===== src/rtl/alu_seq_pkg.sv =====
// alu_seq_pkg: shared states, instruction classes and control encodings for the ALU sequencer.
package alu_seq_pkg;
  typedef enum logic [3:0] {
    FETCH, DECODE, EXEC_R, EXEC_I, MEM_ADDR, MEM_RD, MEM_WR,
    WB_R, WB_I, WB_MEM, BRANCH, JUMP, TRAP
  } stateT;
  typedef enum logic [2:0] {CLS_R, CLS_I, CLS_LW, CLS_SW, CLS_BR, CLS_J, CLS_ILL} clsT;
  localparam logic [5:0] OP_RTYPE    = 6'b000000;
  localparam logic [5:0] OP_SPECIAL2 = 6'b011100;
  localparam logic [5:0] OP_ADDI     = 6'b001000;
  localparam logic [5:0] OP_ADDIU    = 6'b001001;
  localparam logic [5:0] OP_LW       = 6'b100011;
  localparam logic [5:0] OP_SW       = 6'b101011;
  localparam logic [5:0] OP_BEQ      = 6'b000100;
  localparam logic [5:0] OP_BNE      = 6'b000101;
  localparam logic [5:0] OP_J        = 6'b000010;
  localparam logic [5:0] FN_MOVZ     = 6'b001010;
  localparam logic [5:0] FN_MOVN     = 6'b001011;
  localparam logic [5:0] FN_CLZ      = 6'b100000;
  localparam logic [5:0] FN_CLO      = 6'b100001;
  localparam logic [5:0] FN_SUB      = 6'b100010;
  localparam logic [1:0] SRCB_RT     = 2'b00;
  localparam logic [1:0] SRCB_FOUR   = 2'b01;
  localparam logic [1:0] SRCB_IMM    = 2'b10;
  localparam logic [1:0] SRCB_IMMSH  = 2'b11;
  localparam logic [1:0] PC_ALU      = 2'b00;
  localparam logic [1:0] PC_BRANCH   = 2'b01;
  localparam logic [1:0] PC_JUMP     = 2'b10;
  localparam logic [1:0] ALUOP_R     = 2'b00;
  localparam logic [1:0] ALUOP_CL    = 2'b01;
  localparam logic [1:0] ALUOP_ADD   = 2'b10;
endpackage


===== src/rtl/alu_seq_decode.sv =====
// alu_seq_decode: classifies the latched instruction for the sequencer FSM.
module alu_seq_decode
  import alu_seq_pkg::*;
(
  input  logic [31:0] instruction,
  output clsT         cls,
  output logic        isMovn,
  output logic        isMovz,
  output logic        isSpecial2,
  output logic        isBne
);
  logic [5:0] op, fn;
  logic unusedBits;
  assign op = instruction[31:26];
  assign fn = instruction[5:0];
  assign unusedBits = ^instruction[25:6];
  assign isSpecial2 = op == OP_SPECIAL2 && (fn == FN_CLZ || fn == FN_CLO);
  assign isMovn = op == OP_RTYPE && fn == FN_MOVN;
  assign isMovz = op == OP_RTYPE && fn == FN_MOVZ;
  assign isBne = op == OP_BNE;
  assign cls = (op == OP_RTYPE || isSpecial2) ? CLS_R :
               (op == OP_ADDI || op == OP_ADDIU) ? CLS_I :
               op == OP_LW ? CLS_LW :
               op == OP_SW ? CLS_SW :
               (op == OP_BEQ || isBne) ? CLS_BR :
               op == OP_J ? CLS_J : CLS_ILL;
endmodule


===== src/rtl/alu_sequencer.sv =====
// alu_sequencer: multicycle fetch/decode/execute/writeback control FSM with memory timeout.
// Define TRAP_ON_ILLEGAL_EN to trap on illegal opcodes; otherwise they act as NOPs.
module alu_sequencer
  import alu_seq_pkg::*;
#(
  parameter int MEM_TIMEOUT = 16
) (
  input  logic        clk,
  input  logic        reset,
  input  logic [31:0] instruction,
  input  logic        memDone,
  input  logic        zeroFlag,
  input  logic        rtZero,
  output logic [5:0]  operation,
  output logic [1:0]  opCode,
  output logic        aluSrcA,
  output logic [1:0]  aluSrcB,
  output logic        memRead,
  output logic        memWrite,
  output logic        irWrite,
  output logic        pcWrite,
  output logic [1:0]  pcSrc,
  output logic        regWrite,
  output logic        regDst,
  output logic        memToReg,
  output logic        memError,
  output logic        trap,
  output logic [3:0]  state
);
  localparam int CW = $clog2(MEM_TIMEOUT);
`ifdef TRAP_ON_ILLEGAL_EN
  localparam stateT ILLEGAL_NEXT = TRAP;
`else
  localparam stateT ILLEGAL_NEXT = FETCH;
`endif
  stateT curState, nextState;
  clsT cls;
  logic [CW-1:0] waitCnt;
  logic isMovn, isMovz, isSpecial2, isBne, waitState, timeout, brTaken;
  alu_seq_decode uDec (
    .instruction(instruction),
    .cls(cls),
    .isMovn(isMovn),
    .isMovz(isMovz),
    .isSpecial2(isSpecial2),
    .isBne(isBne)
  );
  assign state = curState;
  assign waitState = curState inside {FETCH, MEM_RD, MEM_WR};
  assign timeout = waitState && !memDone && waitCnt == CW'(MEM_TIMEOUT - 1);
  assign brTaken = isBne ^ zeroFlag;
`ifdef TRAP_ON_ILLEGAL_EN
  assign trap = curState == TRAP && !reset;
`else
  assign trap = 1'b0;
`endif
  // A FETCH timeout re-enters FETCH, so the counter must clear on timeout as well as on a state change.
  always_ff @(posedge clk) begin
    if (reset) begin
      curState <= FETCH;
      waitCnt <= '0;
    end else begin
      curState <= nextState;
      waitCnt <= (waitState && nextState == curState && !timeout) ? waitCnt + CW'(1) : '0;
    end
  end
  // Strobes are gated by reset so nothing is written while an instruction is being abandoned.
  always_comb begin
    nextState = curState;
    operation = '0;
    opCode = '0;
    aluSrcA = 1'b0;
    aluSrcB = SRCB_RT;
    memRead = 1'b0;
    memWrite = 1'b0;
    irWrite = 1'b0;
    pcWrite = 1'b0;
    pcSrc = PC_ALU;
    regWrite = 1'b0;
    regDst = 1'b0;
    memToReg = 1'b0;
    memError = 1'b0;
    if (!reset) begin
      case (curState)
        FETCH: begin
          memRead = 1'b1;
          aluSrcB = SRCB_FOUR;
          opCode = ALUOP_ADD;
          irWrite = memDone;
          pcWrite = memDone;
          memError = timeout;
          nextState = memDone ? DECODE : FETCH;
        end
        DECODE: begin
          aluSrcB = SRCB_IMMSH;
          opCode = ALUOP_ADD;
          nextState = cls == CLS_R ? EXEC_R :
                      cls == CLS_I ? EXEC_I :
                      (cls == CLS_LW || cls == CLS_SW) ? MEM_ADDR :
                      cls == CLS_BR ? BRANCH :
                      cls == CLS_J ? JUMP : ILLEGAL_NEXT;
        end
        EXEC_R: begin
          aluSrcA = 1'b1;
          operation = instruction[5:0];
          opCode = isSpecial2 ? ALUOP_CL : ALUOP_R;
          nextState = WB_R;
        end
        EXEC_I, MEM_ADDR: begin
          aluSrcA = 1'b1;
          aluSrcB = SRCB_IMM;
          opCode = ALUOP_ADD;
          nextState = curState == EXEC_I ? WB_I : cls == CLS_LW ? MEM_RD : MEM_WR;
        end
        MEM_RD: begin
          memRead = 1'b1;
          memError = timeout;
          nextState = memDone ? WB_MEM : timeout ? FETCH : MEM_RD;
        end
        MEM_WR: begin
          memWrite = 1'b1;
          memError = timeout;
          nextState = (memDone || timeout) ? FETCH : MEM_WR;
        end
        WB_R: begin
          regWrite = isMovn ? !rtZero : isMovz ? rtZero : 1'b1;
          regDst = 1'b1;
          nextState = FETCH;
        end
        WB_I: begin
          regWrite = 1'b1;
          nextState = FETCH;
        end
        WB_MEM: begin
          regWrite = 1'b1;
          memToReg = 1'b1;
          nextState = FETCH;
        end
        BRANCH: begin
          aluSrcA = 1'b1;
          operation = FN_SUB;
          pcWrite = brTaken;
          pcSrc = brTaken ? PC_BRANCH : PC_ALU;
          nextState = FETCH;
        end
        JUMP: begin
          pcWrite = 1'b1;
          pcSrc = PC_JUMP;
          nextState = FETCH;
        end
        TRAP: nextState = TRAP;
        default: nextState = FETCH;
      endcase
    end
  end
endmodule


===== config.mk =====
export PLATFORM = asap7
export DESIGN_NAME = alu_sequencer
export DESIGN_NICKNAME = d
export VERILOG_FILES = /design/src/rtl/alu_seq_pkg.sv /design/src/rtl/alu_seq_decode.sv /design/src/rtl/alu_sequencer.sv
export SDC_FILE = /design/constraint.sdc
export NUM_CORES = 1
export LEC_CHECK = 0
export BUFFER_PORTS_ARGS = -buffer_cell BUFx2_ASAP7_75t_R
export CAP_MARGIN = 15
export CORE_UTILIZATION = 40
export CORNER = WC
export CTS_CLUSTER_DIAMETER = 5
export DETAILED_ROUTE_END_ITERATION = 6
export PLACE_DENSITY = 0.73
export SETUP_SLACK_MARGIN = 15.0
export SYNTH_ARGS = -nofsm -noshare
export SYNTH_HDL_FRONTEND = slang
export SYNTH_SLANG_ARGS = --single-unit

===== constraint.sdc =====
# times in ps, capacitances in fF
create_clock -name clk -period 500 [get_ports clk]
set_clock_uncertainty 5 [all_clocks]
set_input_delay 50 -clock clk [delete_from_list [all_inputs] [get_ports clk]]
set_output_delay 50 -clock clk [all_outputs]
set_load 5 [all_outputs]

After elaboration in Yosys (flattened, before gate mapping)
Index checks and enable logic that the tools add are counted.

cells by class
  bitwise logic cells = 2
  $add $sub $neg = 1
  equal/unequal tests = 31
  reductions and logical operators = 27
  multiplexer cells = 49

operator list
  cell                                                 number
  2-to-1 mux 4 bit                                     8
  case mux 4 bit (7 select lines)                      1
  equality test 4 bit, second input constant           6
  equality test 6 x 4 -> 1 bit, second input constant  4
  equality test 6 bit, second input constant           4
  2-to-1 mux 1 bit                                     21
  2-to-1 mux 3 bit                                     7
  equality test 4 x 3 -> 1 bit, second input constant  4
  equality test 6 x 3 -> 1 bit, second input constant  2
  case mux 6 bit (2 select lines)                      1
  2-to-1 mux 2 bit                                     5
  equality test 4 x 2 -> 1 bit, second input constant  2
  case mux 2 bit (2 select lines)                      2
  OR reduction 2 bit                                   4
  OR reduction 4 bit                                   2
  logical AND 1 bit                                    7
  equality test 3 x 2 -> 1 bit, second input constant  2
  equality test 3 bit, second input constant           2
  equality test 6 x 2 -> 1 bit, second input constant  1
  equality test 6 x 5 -> 1 bit, second input constant  1
  logical NOT 6 bit                                    1
  logical OR 1 bit                                     6
  2-to-1 mux 6 bit                                     1
  case mux 2 bit (3 select lines)                      1
  other kinds (13)                                     15

storage, ports and cells
  output and inout bits = 26
  logic and storage cells = 112
  input port bits = 37
  flip-flop bits (word level) = 8

Depth between registers and ports, before layout
Gate-level depths: netlist (run 1).

  depth after elaboration = 20
  mapped depth = 7

Modules after synthesis
Synthesis (run 1) repeated with hierarchy kept, for this count alone.

second synthesis, totals
  cells, all modules = 152
  area, all modules = 16.184 µm²

modules (own cells, without submodules)
  module          cells each  instances  area each (µm²)
  alu_sequencer   116         1          12.991
  alu_seq_decode  36          1          3.193

Worst setup path before layout (run 1)
No wires, ideal clock.

  path type = register to output
  start point = register curState[3] (netlist: state[3])
  end point = output port regWrite
  path buffers = 2
  path slack = 75.6 ps
  cell stages (with the launch flop) = 6
  arrival = 369.4 ps
  data required time = 445.0 ps
  cell sequence = DFFHQNx1 -> BUFx2 -> AND2x2 -> AND4x1 -> AO32x1 -> BUFx2

between the ends
  longest elaborated chain between the ends = 4
  elaborated cells on any way between the ends = 6
  those cells by class = eq/ne: 3; mux: 2; reduce/logical: 1

ends and longest elaborated chain
  item                               line                 source
  start, declared                    alu_sequencer.sv:36  stateT curState, nextState;
  start signal, assigned             alu_sequencer.sv:63  curState <= nextState;
  equality test 4 bit                alu_sequencer.sv:84  case (curState)
  OR reduction 2 bit (no line)       n/a
  case mux 1 bit (2 select lines) *  alu_sequencer.sv:84
  2-to-1 mux 1 bit *                 alu_sequencer.sv:83  if (!reset) begin
  end, declared                      alu_sequencer.sv:23  output logic regWrite,

Every way passes the cells marked *; elsewhere a longest branch is shown, timed or not.

Worst setup path in the final report (run 1)
  start point = register curState[0] (netlist: state[0])
  end point = output port regWrite

Same word-level chain as after synthesis.

==> run metrics, run 1 <==
die width 7.97 um; Starting DRT DRC Count 24; drt total wl 353 um; IO buf count 41; post-synthesis sequential area ratio 16.4%; syn_area_per_cell 0.110 um^2; Syn Inst Count 130; CTS Sinks 8; largest net degree at the start of global routing 13; Pre-antenna DRT Iters 2; max cap viols 0; worst slew pin tran 144 ps; Commonest cells post-synth 12 x AND3x1, 11 x INVx1, 10 x AND2x2, 8 x DFFHQNx1; crit path to regWrite; final worst slack 31.6 ps; reg2reg end waitCnt[0]; FF-to-FF Start state[0]; postcts setup bufs 0; Final Critical Period 468 ps; Nets 209; Final Power 0.0549 mW; largest area contributor in the netlist DFFHQNx1; CP arrival 413 ps; Rel. slew slack 55.1%; root buffer cell BUFx2; CTS Hold Bufs 0; die area 63.5 um^2; Crit Path Category reg2out; count leader, synth AND3x1; status complete, no violations; total gr overflow 0; # DRC 0; clock transition at the registers of the reported paths 24 ps; Primary FF master, synth DFFHQNx1; Worst VDD drop 723 uV; share of layout cells above drive strength 1 49.4%; antenna fix cells 0; per-cell routed wire length 1.67 um; top-area cell type share of the netlist area 16.4%; routability-driven placement congestion ratio 0.475; final setup TNS 0 ps; number of cell rows 21; Detail Route Antenna Nets 0; CP max FO 11; RSZ-0062 raised after global routing no; Reg2Reg Setup Slack 86 ps; Fmax achieved 2.13 GHz; worst path required time 445 ps; I/O pin cnt 63; number of global-route vias before repair 1372; HPWL Detailed 294 um; Leakage 242 nW; ys async rst share 0%; Vias 1417; clk buf depth 2; post-synthesis cell area 14.3 um^2; syn_nets 167; pwr/cell area 3010 mW/mm^2; TritonCTS clock tree done; CTS buffer count 3; Vias/cell 6.68; Worst setup SP type flop; Die Y 7.97 um; CP endpoint kind primary output; Total GRT Usage 7.20%; Starting Density 42.3%; Setup crit start state[0]; pre-CTS setup slack 87.7 ps; first-pass GRT wire length 582 um; worst skew pair latency 55 ps; Yosys Warn Count 1; Register-to-Register Path Depth 5; number of synthesized register bits 8; Hold Crit Class in2reg; max-slew violation count 0; H-tree levels 1; Cell variety after synth 34; Synth area leaders DFFHQNx1 16%, AND3x1 7.4%, AND2x2 6.1%; area grow syn2layout 27.6%; Core Area 33.7 um^2; Final period util 93.7%; total count of hold-check failures in the final report 0; Final Setup Violations 0
flip-flops by register name, summed over array words and instances, names as in the netlist:
register and count:
state 4, waitCnt 4
through the flow:
stage	instance area, um^2	hold slack (ps)	util [%]	std cells
4_1_cts	18.2	22.0	54.0	212
2_1_floorplan	14.3	62.5	-	130
3_3_place_gp	18.0	84.7	53.3	209
6_report	18.2	23.9	54.0	212
5_1_grt	18.2	21.5	54.0	212
3_5_place_dp	18.0	84.9	53.3	209
report_power, final:
part           switching, mW  internal, mW
clock network        0.00484       0.00477
registers            0.00210        0.0169
logic                 0.0144        0.0117
area by class of cell:
cell class                      count  area, um^2
Fill cell                         202        15.5
Multi-Input combinational cell     97        10.3
Timing Repair Buffer               46        3.35
Sequential cell                     8        2.33
Tie cell                            1      0.0437
Clock buffer                        3       0.219
Inverter                           15       0.744
Tap cell                           42        1.22
worst max-delay path, cell delays in order, from the launching register on:
cell	delay (ps)
DFFHQNx1	132
INVx3	46
AND2x2	44
AND4x1	52
AO32x1	40
BUFx2	43
logic make-up after synthesis:
group                     synth area share [%]
AOI/OAI and AO/OA                         22.0
other                                    0.307
and+or+nand+nor                           45.4
DFF                                       16.4
xor gates and xnor gates                  4.60
buffers and inverters                     11.3
timing repair:
item                       CTS  global route
resized for setup            0             1
hold endpoints to repair     0             0
setup endpoints to repair    0             1
layout by cell type (no fill, tap or decap), types with 6 or more instances in the layout:
cell type,count
AND3x1,11
OR3x1,7
AND2x2,10
NAND2x1,7
BUFx2,49
DFFHQNx1,8
AO21x1,7
AND4x1,6
INVx1,11
how the worst min path moves through the flow:
stage,startpoint,endpoint,slack (ps),depth (start not counted)
after detailed placement,reset,state[1],85,2
after global routing,reset,state[3],22,2
after CTS,reset,state[1],22,2
final,reset,state[1],24,2
after global placement,reset,state[1],85,2
after floorplan,reset,state[1],63,2
metal layers:
layer	track usage [%]	vias up	routed length, um	share of wire [%]
M6	0	0	0	0
M1	-	554	-	-
M5	2.44	0	27	7.6
M4	1.98	33	24	6.8
M2	14.1	740	121	34
M3	16.3	90	179	51
M7	0	-	0	0
(Power assumes the default switching activity.)
==> run 2: changes to the inputs <==
- ABC_AREA: default -> 1
- CTS_CLUSTER_DIAMETER: 5 -> 40
- PLACE_DENSITY: 0.73 -> 0.71
- clock period: 500 -> 590 ps (I/O delays scaled with it)
==> run metrics, run 2 <==
status complete, no violations; CTS Sinks 8 (unchanged); part of the power in the clock network 15.5% (-2.0 points); Switching Power 0.0221 mW (+3.8%); I/O pin cnt 63 (unchanged); pre-CTS setup slack 135 ps (+47.5 ps); Pre-antenna DRT Iters 2 (unchanged); max-slew violation count 0 (unchanged); Starting DRT DRC Count 12 (-50%); largest area contributor in the netlist DFFHQNx1; postcts setup bufs 0 (unchanged); root buffer cell BUFx2; Net Sw Frac 44.0% (+5.2 points); CP max FO 6 (-5); final setup TNS 0 ps (unchanged); Register-to-Register Path Depth 7 (+2); antenna fix cells 0 (unchanged); number of synthesized register bits 8 (unchanged); routability-driven placement congestion ratio 0.509 (+7.1%); CTS buffer count 3 (unchanged); Leakage 250 nW (+3.6%); post-synthesis sequential area ratio 14.9% (-1.5 points); Worst VDD drop 645 uV (-11%); ys async rst share 0% (unchanged); reg2reg end waitCnt[0]; most common cell after layout, fill and taps aside BUFx2; Rel. slew slack 45.9% (-9.2 points); H-tree levels 1 (unchanged); drt total wl 339 um (-4.0%); Syn Inst Count 151 (+16%); FF-to-FF Start state[2]; Worst Hold End state[1]; CTS Hold Bufs 0 (unchanged); total gr overflow 0 (unchanged); Detail Route Antenna Nets 0 (unchanged); die width 8.26 um (+3.6%); most frequent cells in the layout 44 x BUFx2, 27 x INVx1, 24 x NOR2x1; Commonest cells post-synth 27 x INVx1, 24 x NOR2x1, 16 x NAND2x1, 13 x AND3x1, 8 x DFFHQNx1; RSZ-0062 raised after global routing no; max cap viols 0 (unchanged); Primary FF master, synth DFFHQNx1; Vias 1339 (-5.5%); worst slew pin tran 173 ps (+29.3 ps); Nets 230 (+10%); final core occ 53.6% (-0.39 points); largest net degree at the start of global routing 16 (+3); clock transition at the registers of the reported paths 23 ps (about the same); # DRC 0 (unchanged); HP Start reset; clk buf depth 2 (unchanged); number of cell rows 22 (+4.8%); count leader, synth INVx1; Hold Crit Class in2reg; Total GRT Usage 6.23% (-0.97 points); final worst slack 73.6 ps (+42.0 ps); number of global-route vias before repair 1344 (-2.0%); Final Power 0.0502 mW (-8.4%); pwr/cell area 2540 mW/mm^2 (-16%); internal power 0.0279 mW (-16%); Hold Crit Depth 2 (unchanged); CP endpoint kind primary output; Reg2Reg Setup Slack 177 ps (+91 ps); Synth area leaders DFFHQNx1 15%, NOR2x1 13%, NAND2x1 8.9%; Starting Density 42.5% (+0.11 points); HPWL Detailed 298 um (+1.1%); syn_area_per_cell 0.104 um^2 (-5.5%); Final Critical Period 516 ps; Cell variety after synth 28 (-18%); area grow syn2layout 26.3%; # resized after CTS 0 (unchanged); TritonCTS clock tree done; Fmax achieved 1.94 GHz; post-synthesis cell area 15.7 um^2 (+9.8%); share of layout cells above drive strength 1 35.6% (-14 points); Core Area 36.9 um^2 (+9.5%); sequential power share 33.0% (-1.6 points); worst skew pair latency 54 ps (about the same); Worst setup SP type flop; syn_nets 188 (+13%); worst path required time 526 ps (+81 ps); Die Y 8.26 um (+3.6%); Comb power frac 51.5% (+3.6 points); die area 68.2 um^2 (+7.3%); Final period util 87.5%; CP arrival 452 ps (+39 ps); top-area cell type share of the netlist area 14.9% (-1.5 points); per-cell routed wire length 1.44 um (-13%); Crit Path Category reg2out; first-pass GRT wire length 558 um (-4.1%); total count of hold-check failures in the final report 0 (unchanged); Yosys Warn Count 1 (unchanged); Final Setup Violations 0 (unchanged); Vias/cell 5.70 (-15%); fill count 211 (+4.5%); IO buf count 41 (unchanged)
run 2: cell types whose count changed in the layout (fill, tap and decap cells not counted), moves of 5 or more:
cell     change
AND4x2       -5
BUFx2        -5
NAND2x1      +9
OR3x1        -5
NOR3x1       +6
AND2x2       -8
INVx1       +16
OR5x1        -5
NOR2x1      +19
run 2: worst max-delay path, cell delays in order, from the launching register on:
cell and delay [ps]:
DFFHQNx1 130, NAND2x2 64, NOR2x1 35, NAND2x1 28, OA21x2 45, INVx1 16, OA21x2 36, BUFx2 41
run 2: worst max path at each step:
stage                     startpoint  endpoint  slack (ps)  cells past startpoint
after floorplan             state[0]  memError         146                      7
after global placement      state[2]  memError         136                      7
after detailed placement    state[2]  memError         135                      7
after CTS                   state[2]  memError          72                      7
after global routing        state[2]  memError          59                      7
final                       state[2]  memError          74                      7
run 2: per-stage QoR:
stage               hold slack (ps)  area, um^2  instances
floorplan                      45.3        15.7        151
global placement               92.0        19.6        232
detailed placement             92.4        19.6        232
CTS                            32.8        19.8        235
global route                   34.2        19.8        235
finish                         34.3        19.8        235
run 2: cell families (layout without fill, tap and decap cells):
| logic type | Yosys count | count (layout) | share of synthesized area, % |
|---|---|---|---|
| xor gates and xnor gates | 3 | 3 | 3.07 |
| DFF | 8 | 8 | 14.9 |
| and+or+nand+nor | 79 | 79 | 52.2 |
| AOI/OAI and AO/OA | 24 | 24 | 17.0 |
| buffers and inverters | 36 | 76 | 12.5 |
| other | 1 | 1 | 0.279 |
run 2: layout make-up:
cell class                 count  area, um^2  share of cell area, %
multi-input combinational    106        11.3                   57.3
timing repair buffer          41        2.99                   15.1
sequential                     8        2.33                   11.8
inverter                      32        1.59                   8.03
tap                           44        1.28                   6.48
clock buffer                   3       0.219                   1.11
tie                            1      0.0437                  0.221
run 2: power groups by stage:
stage          Sequential, mW  Clock [mW]  Combinational, mW
2_1_floorplan          0.0164           0             0.0206
3_3_place_gp           0.0169           0             0.0257
3_5_place_dp           0.0170           0             0.0259
4_1_cts                0.0166     0.00796             0.0260
5_1_grt                0.0166     0.00848             0.0270
6_report               0.0166     0.00781             0.0259
run 2: routing by layer:
| layer | GRT usage, % | wire length (um) |
|---|---|---|
| M7 | 0 | 0 |
| M6 | 0 | 0 |
| M5 | 1.35 | 16 |
| M4 | 2.40 | 33 |
| M3 | 13.3 | 162 |
| M2 | 13.0 | 126 |
==> run 3: changes to the inputs <==
- CORE_ASPECT_RATIO: default -> 2
==> run metrics, run 3 (synthesized netlist as in run 2, its figures left out) <==
status complete, no violations; CTS buffer count 3 (unchanged); Starting Density 41.4% (-1.0 points); most frequent cells in the layout 44 x BUFx2, 27 x INVx1, 24 x NOR2x1; Starting DRT DRC Count 13 (+1); # resized after CTS 0 (unchanged); TritonCTS clock tree done; worst slew pin tran 178 ps (+4.51 ps); Total GRT Usage 6.46% (+0.23 points); clock transition at the registers of the reported paths 23 ps (about the same); total count of hold-check failures in the final report 0 (unchanged); Non-Filler Instances 255 (+8.5%); M4 wire length 23 um (-30%); CP arrival 453 ps (about the same); Cell Count Post-Placement 252 (+8.6%); CP max FO 6 (unchanged); largest net degree at the start of global routing 16 (unchanged); Vias 1305 (-2.5%); Pre-antenna DRT Iters 2 (unchanged); Final period util 87.6% (+0.10 points); final setup TNS 0 ps (unchanged); Fmax achieved 1.93 GHz (-0.12%); Setup crit start state[2]; H-tree levels 1 (unchanged); CTS Hold Bufs 0 (unchanged); Vias/cell 5.12 (-10%); Critical Path Max Stage Delay 130 ps (about the same); M3 WL 211 um (+30%); Rel. slew slack 44.5% (-1.4 points); fill count 231 (+9.5%); Die Y 10.8 um (+31%); antenna fix cells 0 (unchanged); register area 2.33 um^2 (unchanged); Leakage 250 nW (unchanged); Final Setup Violations 0 (unchanged); slowest cell on the critical path DFFHQNx1; DP Area 20.1 um^2 (+3.0%); number of global-route vias before repair 1325 (-1.4%); # DRC 0 (unchanged); worst skew pair latency 55 ps (about the same); clk buf depth 2 (unchanged); HP Start reset; HPWL Detailed 317 um (+6.4%); worst path required time 526 ps (about the same); CP most frequent cell OA21x2; final core occ 53.9% (+0.26 points); postcts setup bufs 0 (unchanged); Core Area 37.8 um^2 (+2.5%); CP cell instances NAND2x2, NOR2x1, NAND2x1, OA21x2, INVx1, OA21x2, BUFx2; Multi-input gate area 11.3 um^2 (unchanged); M2 WL 101 um (-20%); RSZ-0062 raised after global routing no; CTS Sinks 8 (unchanged); Worst setup SP type flop; max cap viols 0 (unchanged); Crit Path Category reg2out; CP endpoint kind primary output; Final Power 0.0507 mW (+0.89%); final worst slack 73.0 ps (-0.613 ps); per-cell routed wire length 1.38 um (-4.3%); pre-CTS setup slack 137 ps (+1.71 ps); max-slew violation count 0 (unchanged); die area 69.7 um^2 (+2.2%); area grow syn2layout 30.1%; Final Critical Period 517 ps (+0.613 ps); M2 Track Usage GR 9.86% (-3.1 points); Hold Slack 27.8 ps (-6.47 ps); routability-driven placement congestion ratio 0.520 (+2.2%); Nets 230 (unchanged); number of cell rows 32 (+45%); M3 Usage GRT 16.1% (+2.8 points); I/O pin cnt 63 (unchanged); root buffer cell BUFx2; GR peak layer M3; FF-to-FF Start state[1]; drt total wl 352 um (+3.8%); first-pass GRT wire length 585 um (+4.8%); final instance area 20.4 um^2 (+2.9%); global routing usage on M4 2.21% (-0.18 points); die width 6.42 um (-22%); Worst VDD drop 817 uV (+27%); total gr overflow 0 (unchanged); Detail Route Antenna Nets 0 (unchanged); most common cell after layout, fill and taps aside BUFx2; pwr/cell area 2490 mW/mm^2 (-2.0%); Hold Crit Class in2reg; IO buf count 41 (unchanged); share of layout cells above drive strength 1 35.6% (unchanged)
-- run 3: area by class of cell --
| cell class | instances | area share (%) |
|---|---|---|
| Tie cell | 1 | 0.215 |
| Clock buffer | 3 | 1.07 |
| Timing Repair Buffer | 41 | 14.7 |
| Multi-Input combinational cell | 106 | 55.6 |
| Sequential cell | 8 | 11.5 |
| Inverter | 32 | 7.80 |
| Tap cell | 64 | 9.16 |
-- run 3: path summary, 6_finish.rpt --
check,cells after the start,slack (ps),to
min reg2reg,2,106,waitCnt[0]
min,2,28,state[1]
max,7,73,memError
max reg2reg,7,169,waitCnt[0]
-- run 3: report_power, final --
group,internal (mW),switching [mW],total (mW)
Sequential,0.0146,0.00198,0.0166
Combinational,0.00927,0.0165,0.0260
Clock,0.00403,0.00403,0.00807
Total,0.0279,0.0226,0.0507
-- run 3: worst max-delay path: cells and delay by family (launching register included) --
kind / cells / cell delay, ps
DFF: 1 / 130
and+or+nand+nor: 3 / 127
AOI/OAI and AO/OA: 2 / 81
buffers and inverters: 2 / 58
-- run 3: routing by layer --
metal  share of wire (%)  vias up
M1                     -      557
M2                    29      657
M3                    60       60
M4                   6.5       31
M5                   4.5        0
M6                     0        0
M7                     0        -
